File: src/rtl/bl_pkg.sv
// Shared types and constants for the UART bootloader engine.
package bl_pkg;

  typedef enum logic [2:0] {
    IDLE,
    CNT,
    DATA,
    WRITE,
    CSUM,
    VERIFY,
    RESP,
    DONE
  } bl_state_t;

  localparam logic [7:0] ACK_BYTE     = 8'h06;
  localparam logic [7:0] NAK_BYTE     = 8'h15;
  localparam logic [7:0] SYNC_DEFAULT = 8'hA5;

endpackage

File: src/rtl/bl_byte_asm.sv
// Little-endian 4-byte assembler; o_done/o_word are valid in the cycle the 4th byte arrives.
module bl_byte_asm (
  input  logic        clk,
  input  logic        resetn,
  input  logic        i_clr,
  input  logic        i_valid,
  input  logic [7:0]  i_byte,
  output logic        o_done,
  output logic [31:0] o_word
);

  logic [1:0]  r_cnt;
  logic [23:0] r_sh;

  always_ff @(posedge clk) begin
    if (!resetn) begin
      r_cnt <= '0;
      r_sh  <= '0;
    end else if (i_clr) begin
      r_cnt <= '0;
    end else if (i_valid) begin
      r_cnt <= r_cnt + 2'd1;
      r_sh  <= {i_byte, r_sh[23:8]};
    end
  end

  // After three bytes r_sh holds {b2,b1,b0}; the live byte completes the word.
  assign o_done = i_valid && !i_clr && (r_cnt == 2'd3);
  assign o_word = {i_byte, r_sh};

endmodule

File: src/rtl/bl_loader.sv
// UART bootloader: receives a framed image, writes it to instruction memory,
// reads it back against a host checksum, answers ACK/NAK and releases the core.
module bl_loader
  import bl_pkg::*;
#(
  parameter int unsigned MAX_WORDS   = 8001,
  parameter int unsigned BASE_WADDR  = 0,
  parameter int unsigned TIMEOUT_CYC = 50_000_000,
  parameter logic [7:0]  SYNC_BYTE   = SYNC_DEFAULT
) (
  input  logic        clk,
  input  logic        resetn,
  input  logic [7:0]  rx_data,
  input  logic        rx_valid,
  output logic [7:0]  tx_data,
  output logic        tx_valid,
  input  logic        tx_ready,
  output logic        mem_we,
  output logic [31:0] mem_waddr,
  output logic [31:0] mem_wdata,
  output logic        mem_rd,
  input  logic [31:0] bl_dout,
  output logic        core_hold,
  output logic        boot_done,
  output logic        err
);

  localparam logic [31:0] BASE = 32'(BASE_WADDR);

  bl_state_t   r_state, w_next;
  logic [31:0] r_count, r_csum, r_acc, r_idx, r_tmo, r_waddr, r_wdata;
  logic [7:0]  r_txdata;
  logic        r_ack, r_err, r_done, r_hold;

  logic        w_in_frame, w_sync, w_tmo, w_last, w_over;
  logic        w_asm_done;
  logic [31:0] w_asm_word, w_acc_next;

  assign w_in_frame = (r_state == CNT) || (r_state == DATA) || (r_state == CSUM);
  // Inside a frame 0xA5 is ordinary payload; an abandoned frame resyncs via timeout.
  assign w_sync     = rx_valid && (rx_data == SYNC_BYTE) &&
                      ((r_state == IDLE) || (r_state == DONE));
  assign w_tmo      = w_in_frame && !rx_valid && (r_tmo == 32'(TIMEOUT_CYC - 1));
  assign w_last     = (r_idx == r_count - 32'd1);
  assign w_over     = (w_asm_word > 32'(MAX_WORDS));
  assign w_acc_next = r_acc + bl_dout;

  bl_byte_asm u_asm (
    .clk     (clk),
    .resetn  (resetn),
    .i_clr   (!w_in_frame),
    .i_valid (rx_valid),
    .i_byte  (rx_data),
    .o_done  (w_asm_done),
    .o_word  (w_asm_word)
  );

  always_ff @(posedge clk) begin
    if (!resetn) r_state <= IDLE;
    else         r_state <= w_next;
  end

  always_comb begin
    w_next = r_state;
    case (r_state)
      IDLE, DONE: if (w_sync) w_next = CNT;
      CNT: begin
        if (w_tmo) w_next = IDLE;
        else if (w_asm_done) begin
          if (w_over)                  w_next = RESP;
          else if (w_asm_word == '0)   w_next = CSUM;
          else                         w_next = DATA;
        end
      end
      DATA: begin
        if (w_tmo)           w_next = IDLE;
        else if (w_asm_done) w_next = WRITE;
      end
      WRITE:  w_next = w_last ? CSUM : DATA;
      CSUM: begin
        if (w_tmo)           w_next = IDLE;
        else if (w_asm_done) w_next = (r_count == '0) ? RESP : VERIFY;
      end
      VERIFY: if (w_last) w_next = RESP;
      RESP:   if (tx_ready) w_next = r_ack ? DONE : IDLE;
      default: w_next = IDLE;
    endcase
  end

  always_ff @(posedge clk) begin
    if (!resetn) begin
      r_count  <= '0;
      r_csum   <= '0;
      r_acc    <= '0;
      r_idx    <= '0;
      r_tmo    <= '0;
      r_waddr  <= BASE;
      r_wdata  <= '0;
      r_txdata <= '0;
      r_ack    <= 1'b0;
      r_err    <= 1'b0;
      r_done   <= 1'b0;
      r_hold   <= 1'b1;
    end else begin
      if (!w_in_frame || rx_valid) r_tmo <= '0;
      else                         r_tmo <= r_tmo + 32'd1;
      if (w_tmo) r_err <= 1'b1;

      case (r_state)
        IDLE, DONE: begin
          if (w_sync) begin
            r_err  <= 1'b0;
            r_done <= 1'b0;
            r_hold <= 1'b1;
          end
        end
        CNT: begin
          if (w_asm_done) begin
            r_count <= w_asm_word;
            r_idx   <= '0;
            r_waddr <= BASE;
            if (w_over) begin
              r_ack    <= 1'b0;
              r_txdata <= NAK_BYTE;
            end
          end
        end
        DATA: if (w_asm_done) r_wdata <= w_asm_word;
        WRITE: begin
          r_waddr <= r_waddr + 32'd1;
          r_idx   <= r_idx + 32'd1;
        end
        CSUM: begin
          if (w_asm_done) begin
            r_csum  <= w_asm_word;
            r_waddr <= BASE;
            r_acc   <= '0;
            r_idx   <= '0;
            if (r_count == '0) begin
              r_ack    <= (w_asm_word == '0);
              r_txdata <= (w_asm_word == '0) ? ACK_BYTE : NAK_BYTE;
            end
          end
        end
        VERIFY: begin
          r_acc   <= w_acc_next;
          r_waddr <= r_waddr + 32'd1;
          r_idx   <= r_idx + 32'd1;
          if (w_last) begin
            r_ack    <= (w_acc_next == r_csum);
            r_txdata <= (w_acc_next == r_csum) ? ACK_BYTE : NAK_BYTE;
          end
        end
        RESP: begin
          if (tx_ready) begin
            if (r_ack) begin
              r_done <= 1'b1;
              r_hold <= 1'b0;
            end else begin
              r_err  <= 1'b1;
            end
          end
        end
        default: ;
      endcase
    end
  end

  assign mem_we    = (r_state == WRITE);
  assign mem_rd    = (r_state == VERIFY);
  assign tx_valid  = (r_state == RESP);
  assign tx_data   = r_txdata;
  assign mem_waddr = r_waddr;
  assign mem_wdata = r_wdata;
  assign core_hold = r_hold;
  assign boot_done = r_done;
  assign err       = r_err;

endmodule

File: config.mk
export PLATFORM = ihp-sg13g2
export DESIGN_NAME = bl_loader
export DESIGN_NICKNAME = d
export VERILOG_FILES = /design/src/rtl/bl_pkg.sv /design/src/rtl/bl_byte_asm.sv /design/src/rtl/bl_loader.sv
export SDC_FILE = /design/constraint.sdc
export NUM_CORES = 1
export LEC_CHECK = 0
export CAP_MARGIN = 20
export CELL_PAD_IN_SITES_DETAIL_PLACEMENT = 1
export CELL_PAD_IN_SITES_GLOBAL_PLACEMENT = 2
export CORE_MARGIN = 20
export CORE_UTILIZATION = 35
export CTS_BUF_LIST = sg13g2_buf_16
export DETAILED_ROUTE_END_ITERATION = 8
export DONT_BUFFER_PORTS = 1
export HOLD_SLACK_MARGIN = 0.08
export PLACE_DENSITY = 0.72
export REMOVE_ABC_BUFFERS = 1
export SETUP_SLACK_MARGIN = 0.02
export SLEW_MARGIN = 10
export SYNTH_ARGS = -nofsm -noshare
export SYNTH_HDL_FRONTEND = slang
export SYNTH_HIERARCHICAL = 1
export SYNTH_SLANG_ARGS = --single-unit
File: constraint.sdc
create_clock -name clk -period 4.5 [get_ports clk]
set_input_delay 0.225 -clock clk [delete_from_list [all_inputs] [get_ports clk]]
set_output_delay 0.225 -clock clk [all_outputs]
set_load 0.05 [all_outputs]
# Word level (Yosys, flattened, before mapping)
# Index checks and enable logic that the tools add are counted.
dict set report totals {
  register_bits 265
  in_bits 44
  output_inout_bits 78
  elab_cells 126
}
dict set report op_classes {
  addsub 6
  n_lt_le_gt_ge 1
  n_eq_ne 24
  muxes 46
  bitwise_logic 1
  n_reduce_logical 33
}
# op count
set op_table {}
lappend op_table {{32-bit case mux with 2 select lines} 3}
lappend op_table {{32-bit by 1-bit adder with 32-bit output (second input constant)} 3}
lappend op_table {{32-bit == test} 2}
lappend op_table {{32-bit zero test} 2}
lappend op_table {{8-bit 2-to-1 mux} 5}
lappend op_table {{3-bit 2-to-1 mux} 13}
lappend op_table {{32-bit adder} 1}
lappend op_table {{32-bit by 26-bit == test with 1-bit output (second input constant)} 1}
lappend op_table {{32-bit by 13-bit greater-than comparator with 1-bit output (second input constant)} 1}
lappend op_table {{32-bit 2-to-1 mux} 1}
lappend op_table {{32-bit by 1-bit subtractor with 32-bit output (second input constant)} 1}
lappend op_table {{8-bit case mux with 3 select lines} 1}
lappend op_table {{3-bit case mux with 7 select lines} 1}
lappend op_table {{1-bit 2-to-1 mux} 15}
lappend op_table {{2-bit by 1-bit inequality test with 1-bit output (second input constant)} 7}
lappend op_table {{2-bit AND reduction} 7}
lappend op_table {{3-bit == test (second input constant)} 4}
lappend op_table {{6-bit AND reduction} 2}
lappend op_table {{5-bit 2-to-1 mux} 2}
lappend op_table {{3-bit by 2-bit inequality test with 1-bit output (second input constant)} 3}
lappend op_table {{8-bit == test (second input constant)} 1}
lappend op_table {{2-bit OR reduction} 4}
lappend op_table {{3-bit by 2-bit == test with 1-bit output (second input constant)} 2}
lappend op_table {{1-bit logical AND} 6}
lappend op_table {{14 further kinds} 23}

# Logic depth before layout (Yosys ltp)
# Gate-level depths: netlist of the first run.
dict set report depth {
  word_depth 9
  mapped_depth 21
  ltp_nobuf 15
}

# Modules after synthesis
# Netlist of the first run, hierarchy kept.
# mod n_inst cells_each area_per_inst_um2 seq_area_each_um2
set by_module_without_submodules {}
lappend by_module_without_submodules {bl_loader 1 2016 28831.0 11414.4}
lappend by_module_without_submodules {bl_byte_asm 1 98 2173.7 1273.7}

# Least setup slack after synthesis of the first run
# No wires, ideal clock.
dict set report synth_timing {
  path_kind {reg-to-reg}
  from {register r_state[1]}
  to {register r_idx[31]}
  setup_ns 0.118
  arrival_ns 2.679
  required_ns 4.382
  path_slack_ns 1.702
  stages_incl_launch_ff 22
  n_path_buf 7
  period_less_slack_ns 2.798
  cell_sequence {dfrbpq_1 > buf_8 > buf_1 > nor2_1 > a21oi_1 > nor3_1 > buf_4 > nor2_1 > or3_1 > buf_4 > nor4_2 > nand3_1 > nor3_2 > and2_2 > buf_8 > and4_1 > buf_8 > and2_2 > buf_8 > nand3_1 > or2_1 > mux2_1}
}
dict set report synth_between {
  elab_chain_cells 7
  elab_cells_between_ends 15
  classes_between {eq/ne (6); mux (1); reduce/logical (8)}
}
# element line
set synth_rtl {}
lappend synth_rtl {{from (decl)} bl_loader.sv:30} ;# bl_state_t r_state, w_next;
lappend synth_rtl {{from (signal assigned)} bl_loader.sv:60} ;# else r_state <= w_next;
lappend synth_rtl {{3-bit by 1-bit == test with 1-bit output / 3-bit by 2-bit == test with 1-bit output (equally long branches)} bl_loader.sv:39} ;# assign w_in_frame = (r_state == CNT) || (r_state == DATA) || (r_state == CSUM);
lappend synth_rtl {{1-bit logical OR} bl_loader.sv:39}
lappend synth_rtl {{1-bit logical OR (*)} bl_loader.sv:39}
lappend synth_rtl {{1-bit logical AND (*) (2 in series)} bl_byte_asm.sv:28} ;# assign o_done = i_valid && !i_clr && (r_cnt == 2'd3);
lappend synth_rtl {{named net w_asm_done} bl_loader.sv:36} ;# logic w_asm_done;
lappend synth_rtl {{2-bit by 1-bit inequality test with 1-bit output (no source line) (*)} n/a}
lappend synth_rtl {{2-bit AND reduction (no source line) (*)} n/a}
lappend synth_rtl {{to (signal assigned)} bl_loader.sv:131} ;# r_idx <= r_idx + 32'd1;
lappend synth_rtl {{to (signal assigned)} bl_loader.sv:148} ;# r_idx <= r_idx + 32'd1;
lappend synth_rtl {{to (decl)} bl_loader.sv:31} ;# logic [31:0] r_count, r_csum, r_acc, r_idx, r_tmo, r_waddr, r_wdata;
# The timed path passes the listed nets; every way through them passes the cells marked *.
# A chain may end at the register's enable or synchronous reset.

# Final worst setup path of the first run
dict set report layout_timing {
  from {register r_count[0]}
  to {register r_txdata[1], in the netlist tx_data[1]}
}
dict set report layout_between {
  elab_chain_cells 4
  elab_cells_between_ends 6
  classes_between {add/sub (1); eq/ne (3); reduce/logical (2)}
}
# element line
set layout_rtl {}
lappend layout_rtl {{from (decl)} bl_loader.sv:31}
lappend layout_rtl {{from (signal assigned)} bl_loader.sv:119} ;# r_count <= w_asm_word;
lappend layout_rtl {{32-bit by 1-bit subtractor with 32-bit output} bl_loader.sv:44} ;# assign w_last = (r_idx == r_count - 32'd1);
lappend layout_rtl {{32-bit == test} bl_loader.sv:44}
lappend layout_rtl {{2-bit by 1-bit inequality test with 1-bit output (no source line)} n/a}
lappend layout_rtl {{6-bit AND reduction (no source line) (*)} n/a}
lappend layout_rtl {{to (signal assigned)} bl_loader.sv:141} ;# r_txdata <= (w_asm_word == '0) ? ACK_BYTE : NAK_BYTE;
lappend layout_rtl {{to (signal assigned)} bl_loader.sv:151} ;# r_txdata <= (w_acc_next == r_csum) ? ACK_BYTE : NAK_BYTE;
lappend layout_rtl {{to (decl)} bl_loader.sv:32} ;# logic [7:0] r_txdata;
# Every way passes the cells marked *; elsewhere a longest branch is shown, timed or not.

==> impl_metrics.py, run 1 <==
metrics = {
    "routing": {
        "drc": 0,
        "vias_per_cell": 6.094,
        "detail_route.wl_per_cell_um": 30.19,
        "routed-via-count": 13790,
        "metal4_wirelength_um": 860,
        "first_pass_iters": 4,
        "detailroute.wirelength.metal3_um": 29940,
        "metal2Wirelength_um": 37510,
        "finalWirelength_um": 68320,
        "drt-initial-drc-count": 605,
        "drt.antenna.violating_nets": 0,
    },
    "floorplan": {
        "core_area_um2": 87600,
        "floorplan.die_area_um2": 114000,
        "fp.dieH_um": 337.6,
        "row_count": 78,
        "chipWidth_um": 337.6,
        "tap_cells": 0,
        "initial_utilization_pct": 35.39,
        "io_pins": 122,
    },
    "sta": {
        "timing.fmax_ghz": 0.3249,
        "timing.max_slew.rel_slack_pct": 59.93,
        "finalHoldViolCount": 0,
        "max_fanout_violation_count": 0,
        "fin_tns_setup_ps": 0,
        "fin_crit_sh_pct": 68.39,
        "timing_worst_slew_pin_value_ps": 1005,
        "setup_violations": 0,
        "final.setup_skew_ps": 5.774,
        "grt_setup_unrepaired": "no",
        "hold_ws_ps": 60.03,
        "fin_crit_ps": 3078,
        "final_max_slew_viol_count": 0,
    },
    "synth": {
        "seq_area_frac_synth_pct": 40.92,
        "yosysTopAreaCell": "sg13g2_dfrbpq_1",
        "main_combinational_cell_family_by_area_after_synthesis": "simple AND/OR/NAND/NOR gates",
        "ff_latch_count_synth": 259,
        "synthCells": 2114,
        "cell_area_after_synthesis_um2": 31010,
        "post_synth_main_area_contributors": "sg13g2_dfrbpq_1 41%, sg13g2_nor2_1 6.3%, sg13g2_xnor2_1 5.9%",
        "synthesis.yosys.warnings": 4,
        "synth_xor_area_share_pct": 9.597,
        "number_of_distinct_standard_cells_referenced_by_the_synthesized_netlist": 41,
        "yosys.area_share.simple_pct": 25.50,
        "post_synth.cell_area_avg_um2": 14.67,
        "synth_top_area_share_pct": 40.92,
        "yosys-top-cells-count": "270 x sg13g2_nor2_1, 259 x sg13g2_dfrbpq_1, 213 x sg13g2_buf_1",
        "post_synth_mux_area_share_pct": 4.225,
        "synth_compound_area_share_pct": 11.42,
        "synth_flop_cell": "sg13g2_dfrbpq_1",
        "synthMostInstantiatedCell": "sg13g2_nor2_1",
    },
    "clocking": {
        "cts_root_buf": "sg13g2_buf_16",
        "cts_tree": "done",
        "clk_pin_slew_ps": 20,
        "cts-htree-levels": 3,
        "tritoncts.num_buffers": 42,
        "cts_post_setup_buffers_inserted": 0,
        "tritoncts_num_sinks": 259,
        "max-clock-path-buffers": 3,
        "clock_latency_on_the_worst_skew_pair_ps": 280,
    },
    "power": {
        "p_total_mw": 6.429,
        "power.leakage_nw": 3311,
        "ir_worst_vdd_mv": 4.065,
        "power.density_nw_per_um2": 190.0,
    },
    "finish": {
        "filler_cell_count": 6181,
        "nNetsFinal": 2301,
        "final_design_area_no_fill_um2": 33830,
        "flow.area_growth_from_synthesis_pct": 9.117,
        "num_antenna_cells": 0,
        "seqCellArea_um2": 12690,
        "area_used_by_multi_input_combinational_logic_um2": 15730,
        "drive_above_1_share_pct": 3.403,
    },
    "critical_path": {
        "start_kind": "register",
        "critical_path_peak_fanout": 7,
        "critical_path.endpoint_type": "register",
        "worst-endpoint-required_ps": 4640,
        "cp.arrival_ps": 3220,
        "setup.worst_path.class": "register to register",
    },
    "placement": {
        "dpl-instance-area_um2": 31340,
        "gp_congestion": 0.4633,
        "post-dp-hpwl_um": 52650,
        "io_buffer_count": 0,
    },
    "hold_path": {
        "hp-class": "primary input to register",
    },
    "global_route": {
        "antenna_found_initial": 0,
        "grt_max_degree": 35,
        "overflow": 0,
        "number_of_global_route_vias_before_repair": 14510,
        "overall_global_routing_usage_pct": 7.750,
        "grt_first_pass_wirelength_um": 103400,
    },
    "flow_run": {
        "timing.max_cap.violations": 0,
    },
    "run_status": {
        "result_of_the_run": "complete, no violations",
    },
}
==> state kept, by name, summed over array words and instances, names as in the netlist <==
register	count
mem_waddr	32
mem_wdata	32
r_acc	32
r_count	32
r_csum	32
r_idx	32
r_tmo	32
u_asm/r_sh	24
r_state	3
tx_data	3
u_asm/r_cnt	2
boot_done	1
core_hold	1
err	1
==> layout make-up <==
| cell class | count | area share [%] |
|---|---|---|
| inverters | 61 | 0.9921 |
| clock buffers | 50 | 6.703 |
| repair buffers | 109 | 2.660 |
| multi-input cells | 1521 | 46.50 |
| tie cells | 263 | 5.642 |
| flip-flops and latches | 259 | 37.50 |
==> placed cells by master (no fill, tap or decap), types with 32 or more instances in the layout <==
cell type and n:
sg13g2_mux2_1 70, sg13g2_nand2b_1 60, sg13g2_and2_1 80, sg13g2_xor2_1 79, sg13g2_nor2_1 270, sg13g2_a21oi_1 154
sg13g2_o21ai_1 99, sg13g2_inv_1 59, sg13g2_tiehi 259, sg13g2_xnor2_1 126, sg13g2_a22oi_1 42, sg13g2_nor2b_1 38
sg13g2_nand4_1 32, sg13g2_buf_16 50, sg13g2_nand2_1 147, sg13g2_dfrbpq_1 259, sg13g2_or2_1 32, sg13g2_nor3_1 48
sg13g2_buf_1 97, sg13g2_nor4_1 41, sg13g2_nand3_1 52
==> power breakdown <==
group | switching [mW] | internal, mW
Combinational | 0.451 | 0.269
Sequential | 0.102 | 3.22
Clock | 0.769 | 1.61
Total | 1.32 | 5.10
==> metrics by stage <==
| step | setup slack (ps) | std cells | util (%) |
|---|---|---|---|
| after floorplan | 425.0 | 2104 | - |
| after global placement | 1563 | 2197 | 35.78 |
| after detailed placement | 1446 | 2197 | 35.78 |
| after CTS | 1409 | 2259 | 38.59 |
| after global routing | 992.4 | 2263 | 38.62 |
| final | 1422 | 2263 | 38.62 |
==> routing by layer <==
metal | up-vias | global-route usage [%] | share of wire [%]
Metal1 | 7240 | - | -
Metal2 | 6426 | 19.36 | 55
Metal3 | 122 | 12.30 | 44
Metal4 | 2 | 0.02240 | 1.3
Metal5 | - | 0 | 0.0029
==> critical path, cell delays in order (launching register included) <==
cell and delay, ps:
sg13g2_dfrbpq_1 220, sg13g2_nor4_1 570, sg13g2_nand3_1 340, sg13g2_buf_1 230, sg13g2_or4_1 320, sg13g2_xnor2_1 130, sg13g2_nor4_1 160, sg13g2_nor2b_1 80
sg13g2_nor4_2 330, sg13g2_o21ai_1 240, sg13g2_a21oi_2 120, sg13g2_nand4_1 110, sg13g2_o21ai_1 90
==> path summary, 6_finish.rpt <==
check / depth (start not counted) / slack, ps / to / startpoint
max: 12 / 1420 / tx_data[1] / r_count[0]
min: 1 / 60 / u_asm/r_sh[10] / resetn
max reg2reg: 12 / 1420 / tx_data[1] / r_count[0]
min reg2reg: 2 / 310 / r_csum[2] / r_csum[2]
==> kinds of logic after synthesis <==
| kind of cell | count (synthesis) |
|---|---|
| flops | 259 |
| xor+xnor | 205 |
| other cells | 3 |
| buf+inv | 331 |
| mux | 72 |
| simple gates | 891 |
| compound gates | 353 |
==> what timing repair did <==
action,4_1_cts,5_1_grt
resized for setup,0,0
setup endpoints to repair,0,0
hold buffers,12,0
hold endpoints to repair,41,0
No activity file was read; power rests on OpenSTA's default activity.
==> inputs of run 2 (changes only) <==
==> constraint.sdc (replaced) <==
create_clock -name clk -period 3.07 [get_ports clk]
set_input_delay 0.1535 -clock clk [delete_from_list [all_inputs] [get_ports clk]]
set_output_delay 0.1535 -clock clk [all_outputs]
set_load 0.05 [all_outputs]
==> run 2 against run 1 <==
Sequential cell count unchanged; die area unchanged; routed wire length up 2.6%; sequential share of layout area down 0.49 points; via count up 1.5%; critical path depth up 3; maximum frequency up 9.6%; highest routed layer is now Metal4.
==> impl_metrics.py, run 2 (synthesis results as in run 1) <==
metrics = {
    "power": {
        "p_total_mw": 9.452,
        "power.density_nw_per_um2": 275.7,
        "ir_worst_vdd_mv": 5.915,
        "power.leakage_nw": 3274,
    },
    "sta": {
        "timing.fmax_ghz": 0.3562,
        "final.setup_skew_ps": 5.244,
        "timing.max_slew.rel_slack_pct": 71.40,
        "setup_violations": 0,
        "max_fanout_violation_count": 0,
        "finalHoldViolCount": 0,
        "timing_worst_slew_pin_value_ps": 717.2,
        "fin_crit_ps": 2807,
        "grt_setup_unrepaired": "no",
        "fin_crit_sh_pct": 91.44,
        "fin_tns_setup_ps": 0,
        "final_max_slew_viol_count": 0,
    },
    "placement": {
        "post-dp-hpwl_um": 53140,
        "dpl-instance-area_um2": 31500,
        "io_buffer_count": 0,
        "gp_congestion": 0.4692,
    },
    "routing": {
        "routed-via-count": 14000,
        "drt.antenna.violating_nets": 0,
        "finalWirelength_um": 70080,
        "drt-initial-drc-count": 638,
        "detail_route.wl_per_cell_um": 30.43,
        "first_pass_iters": 5,
        "vias_per_cell": 6.077,
        "drc": 0,
    },
    "run_status": {
        "result_of_the_run": "complete, no violations",
    },
    "critical_path": {
        "worst_path_cell_chain": "nor2_1 -> a21oi_1 -> nor3_1 -> buf_1 -> o21ai_1 -> and2_1 -> nor4_2 -> nand3_1 -> nor3_2 -> and2_2 -> and4_1 -> and2_2 -> nand3_1 -> or2_1 -> mux2_1",
        "cp_num_buf_inv": 1,
        "r2r_slack_ps": 260,
        "worstRegToRegCells": 15,
        "critical_path.endpoint": "r_idx[31]",
        "cp.arrival_ps": 2960,
        "timing.critical_path.depth": 15,
        "critPathMaxStageDelay_ps": 270,
        "critPathSlowestCell": "sg13g2_nor4_2",
        "crit-reg2reg-capture": "r_idx[31]",
        "worstSetupStartpoint": "r_state[2]",
        "critical_path_peak_fanout": 8,
        "r2r-start": "r_state[2]",
        "worst-endpoint-required_ps": 3220,
        "start_kind": "register",
        "path_delay_family": "simple AND/OR/NAND/NOR gates",
        "critical_path.endpoint_type": "register",
        "setup.worst_path.class": "register to register",
    },
    "finish": {
        "fin_util_pct": 39.13,
        "drive_above_1_share_pct": 3.604,
        "flow.area_growth_from_synthesis_pct": 10.56,
        "final_design_area_no_fill_um2": 34280,
        "num_antenna_cells": 0,
        "nNetsFinal": 2341,
        "final_common_cell": "sg13g2_nor2_1",
        "mostFrequentLayoutCells": "270 x sg13g2_nor2_1, 259 x sg13g2_dfrbpq_1, 259 x sg13g2_tiehi",
    },
    "hold_path": {
        "hp-class": "primary input to register",
    },
    "clocking": {
        "clock_latency_on_the_worst_skew_pair_ps": 280,
        "cts_tree": "done",
        "tritoncts_num_sinks": 259,
        "tritoncts.num_buffers": 42,
        "clk_pin_slew_ps": 20,
        "max-clock-path-buffers": 3,
        "cts_root_buf": "sg13g2_buf_16",
        "cts-htree-levels": 3,
    },
    "floorplan": {
        "core_area_um2": 87600,
        "tap_cells": 0,
        "initial_utilization_pct": 35.39,
        "row_count": 78,
        "fp.dieH_um": 337.6,
        "chipWidth_um": 337.6,
        "io_pins": 122,
        "floorplan.die_area_um2": 114000,
    },
    "global_route": {
        "grt_max_degree": 63,
        "overflow": 0,
        "overall_global_routing_usage_pct": 7.901,
        "grt_first_pass_wirelength_um": 104800,
        "antenna_found_initial": 2,
        "number_of_global_route_vias_before_repair": 14550,
    },
    "flow_run": {
        "timing.max_cap.violations": 0,
    },
}
## run 2: cell types whose count changed in the layout (fill, tap and decap cells not counted)
cell / before / now
sg13g2_buf_1: 97 / 117
sg13g2_dlygate4sd3_1: 12 / 26
sg13g2_buf_2: 0 / 4
sg13g2_buf_4: 0 / 1
sg13g2_buf_8: 0 / 1
## run 2: final cells by class
cell class / instances / area, µm²
fill: 6222 / 53320
clock buffer: 50 / 2268
inverter: 61 / 335.7
tie: 263 / 1909
timing repair buffer: 149 / 1348
multi-input combinational: 1521 / 15730
sequential: 259 / 12690
## run 2: worst min path at each step
stage,from,to,slack [ps],cells after the start
after floorplan,resetn,mem_wdata[0],240,1
final,rx_valid,r_tmo[7],120,3
after global routing,bl_dout[6],r_acc[6],100,3
after detailed placement,resetn,mem_wdata[22],270,1
after CTS,bl_dout[24],r_acc[24],90,3
after global placement,resetn,mem_wdata[24],270,1
## run 2: report_power, final
| group | internal, mW | switching, mW |
|---|---|---|
| Sequential | 4.72 | 0.154 |
| Clock | 2.37 | 1.13 |
| Combinational | 0.409 | 0.670 |
## run 2: tightest hold or removal path: cells and delay by family
family           cells  cell delay [ps]
and+or+nand+nor      3              210
## run 2: routing by layer
metal,up-vias,routed length [µm],GRT usage [%]
Metal4,0,1415,0.1120
Metal3,187,30070,12.32
Metal5,-,0,0
Metal2,6472,38600,19.93
Metal1,7337,-,-
## run 2: per-stage QoR
stage / cells / setup WS, ps / hold slack (ps)
2_1_floorplan: 2104 / -1005 / 240.0
3_3_place_gp: 2215 / 354.2 / 270.4
3_5_place_dp: 2215 / 288.6 / 271.4
4_1_cts: 2291 / 267.2 / 85.32
5_1_grt: 2303 / 33.23 / 100.4
6_report: 2303 / 262.9 / 121.9
## run 2: repair_timing
action,in CTS,in global routing
hold buffers,26,0
setup buffers,0,0
setup endpoints to repair,0,0
endpoints found under the hold margin,92,0
resized for setup,0,0
==> inputs of run 3 (changes only) <==
==> constraint.sdc (replaced) <==
create_clock -name clk -period 2.74 [get_ports clk]
set_input_delay 0.137 -clock clk [delete_from_list [all_inputs] [get_ports clk]]
set_output_delay 0.137 -clock clk [all_outputs]
set_load 0.05 [all_outputs]
==> run 3 against run 2 <==
Critical endpoint unchanged; highest routed layer unchanged; combinational power increased by 15%; clock power up 12%; count of clock-buffer cells in the layout unchanged; largest power group unchanged; global-route usage hardly changed; cell count up 1.4%.
==> impl_metrics.py, run 3 (synthesis results as in run 1) <==
metrics = {
    "run_status": {
        "result_of_the_run": "complete, no violations",
    },
    "power": {
        "ir_worst_vdd_mv": 3.669,
        "p_total_mw": 10.62,
        "power.leakage_nw": 3257,
        "power.density_nw_per_um2": 307.4,
    },
    "routing": {
        "finalWirelength_um": 70790,
        "drt-initial-drc-count": 717,
        "detail_route.wl_per_cell_um": 30.32,
        "routed-via-count": 14150,
        "vias_per_cell": 6.061,
        "drt.antenna.violating_nets": 0,
        "drc": 0,
        "first_pass_iters": 5,
    },
    "placement": {
        "gp_congestion": 0.4639,
        "io_buffer_count": 0,
        "cell_count_after_placement": 2236,
        "post-dp-hpwl_um": 53530,
        "pre_cts_slack_ps": 73.19,
    },
    "floorplan": {
        "initial_utilization_pct": 35.39,
        "fp.dieH_um": 337.6,
        "tap_cells": 0,
        "row_count": 78,
        "io_pins": 122,
        "chipWidth_um": 337.6,
        "core_area_um2": 87600,
        "floorplan.die_area_um2": 114000,
    },
    "clocking": {
        "clock_latency_on_the_worst_skew_pair_ps": 270,
        "cts-htree-levels": 3,
        "tritoncts.num_buffers": 42,
        "cts_tree": "done",
        "cts_root_buf": "sg13g2_buf_16",
        "clk_pin_slew_ps": 30,
        "max-clock-path-buffers": 3,
        "tritoncts_num_sinks": 259,
    },
    "sta": {
        "finalHoldViolCount": 0,
        "timing_worst_slew_pin_value_ps": 660.7,
        "fin_tns_setup_ps": 0,
        "final.setup.worst_slack_ps": 239.6,
        "setup_violations": 0,
        "timing.max_slew.rel_slack_pct": 73.65,
        "final_max_slew_viol_count": 0,
        "fin_crit_ps": 2500,
        "final.setup_skew_ps": 6.740,
        "fin_crit_sh_pct": 91.26,
        "grt_setup_unrepaired": "no",
        "max_fanout_violation_count": 0,
        "timing.fmax_ghz": 0.3999,
    },
    "finish": {
        "drive_above_1_share_pct": 3.812,
        "final_common_cell": "sg13g2_nor2_1",
        "final-instance-count-excl-fill": 2335,
        "fin_util_pct": 39.43,
        "nNetsFinal": 2373,
        "num_antenna_cells": 0,
        "mostFrequentLayoutCells": "269 x sg13g2_nor2_1, 259 x sg13g2_dfrbpq_1, 259 x sg13g2_tiehi",
        "flow.area_growth_from_synthesis_pct": 11.41,
    },
    "global_route": {
        "overflow": 0,
        "grt_max_degree": 61,
        "antenna_found_initial": 1,
        "number_of_global_route_vias_before_repair": 14720,
        "overall_global_routing_usage_pct": 7.925,
        "grt_first_pass_wirelength_um": 105300,
    },
    "critical_path": {
        "critical_path.endpoint_type": "register",
        "cp.arrival_ps": 2660,
        "critical_path_peak_fanout": 7,
        "setup.worst_path.class": "register to register",
        "r2r-start": "r_state[1]",
        "worstSetupStartpoint": "r_state[1]",
        "start_kind": "register",
        "worst-endpoint-required_ps": 2900,
    },
    "hold_path": {
        "hp-class": "primary input to register",
        "worst_hold_startpoint": "rx_valid",
    },
    "flow_run": {
        "timing.max_cap.violations": 0,
    },
}
==> run 3: final timing paths <==
check                                   to  slack, ps  cells past startpoint
worst min register to register  r_csum[10]        310                      2
worst max register to register   r_idx[31]        240                     16
worst max-delay path             r_idx[31]        240                     16
worst min-delay path             r_tmo[30]        120                      3
==> run 3: cell type report <==
cell class                      count  area, µm²
Fill cell                        6220      53060
Sequential cell                   259      12690
Clock buffer                       50       2268
Tie cell                          263       1909
Timing Repair Buffer              181       1600
Inverter                           61      335.7
Multi-Input combinational cell   1521      15740
==> run 3: timing repair <==
item                                    CTS  global route
endpoints found under the hold margin    94             0
resized for setup                         0             2
endpoints found under the setup margin    0             7
setup buffers                             0             9
hold buffers                             29             0
==> run 3: stage by stage <==
step,hold WS (ps),cell area (µm²)
after global routing,97.96,34540
final,117.3,34540
after global placement,253.8,31640
after CTS,81.94,34380
after detailed placement,258.8,31640
after floorplan,223.5,30670
==> run 3: where the power goes <==
part,switching (mW),internal [mW]
registers,0.162,5.29
clock network,1.27,2.65
logic,0.770,0.470
total,2.21,8.41
==> run 3: worst max-delay path, cell delays in order (launching register included) <==
cell             delay (ps)
sg13g2_dfrbpq_1         240
sg13g2_xnor2_1          130
sg13g2_nor2_1            70
sg13g2_a21oi_1           60
sg13g2_nor3_2           140
sg13g2_nor2_1            80
sg13g2_or3_1            200
sg13g2_nor4_2           210
sg13g2_nand3_1          120
sg13g2_buf_4            100
sg13g2_nor3_2           120
sg13g2_and2_2           160
sg13g2_and4_1           240
sg13g2_and2_2           150
sg13g2_nand3_1          120
sg13g2_or2_1            140
sg13g2_mux2_1           130
==> run 3: routing by layer <==
metal   vias to the layer above  global-route usage, %  wire [µm]
Metal2                     6594                  20.07      39070
Metal4                        0                0.03733       1227
Metal1                     7395                      -          -
Metal3                      163                  12.35      30490
Metal5                        -                      0          0
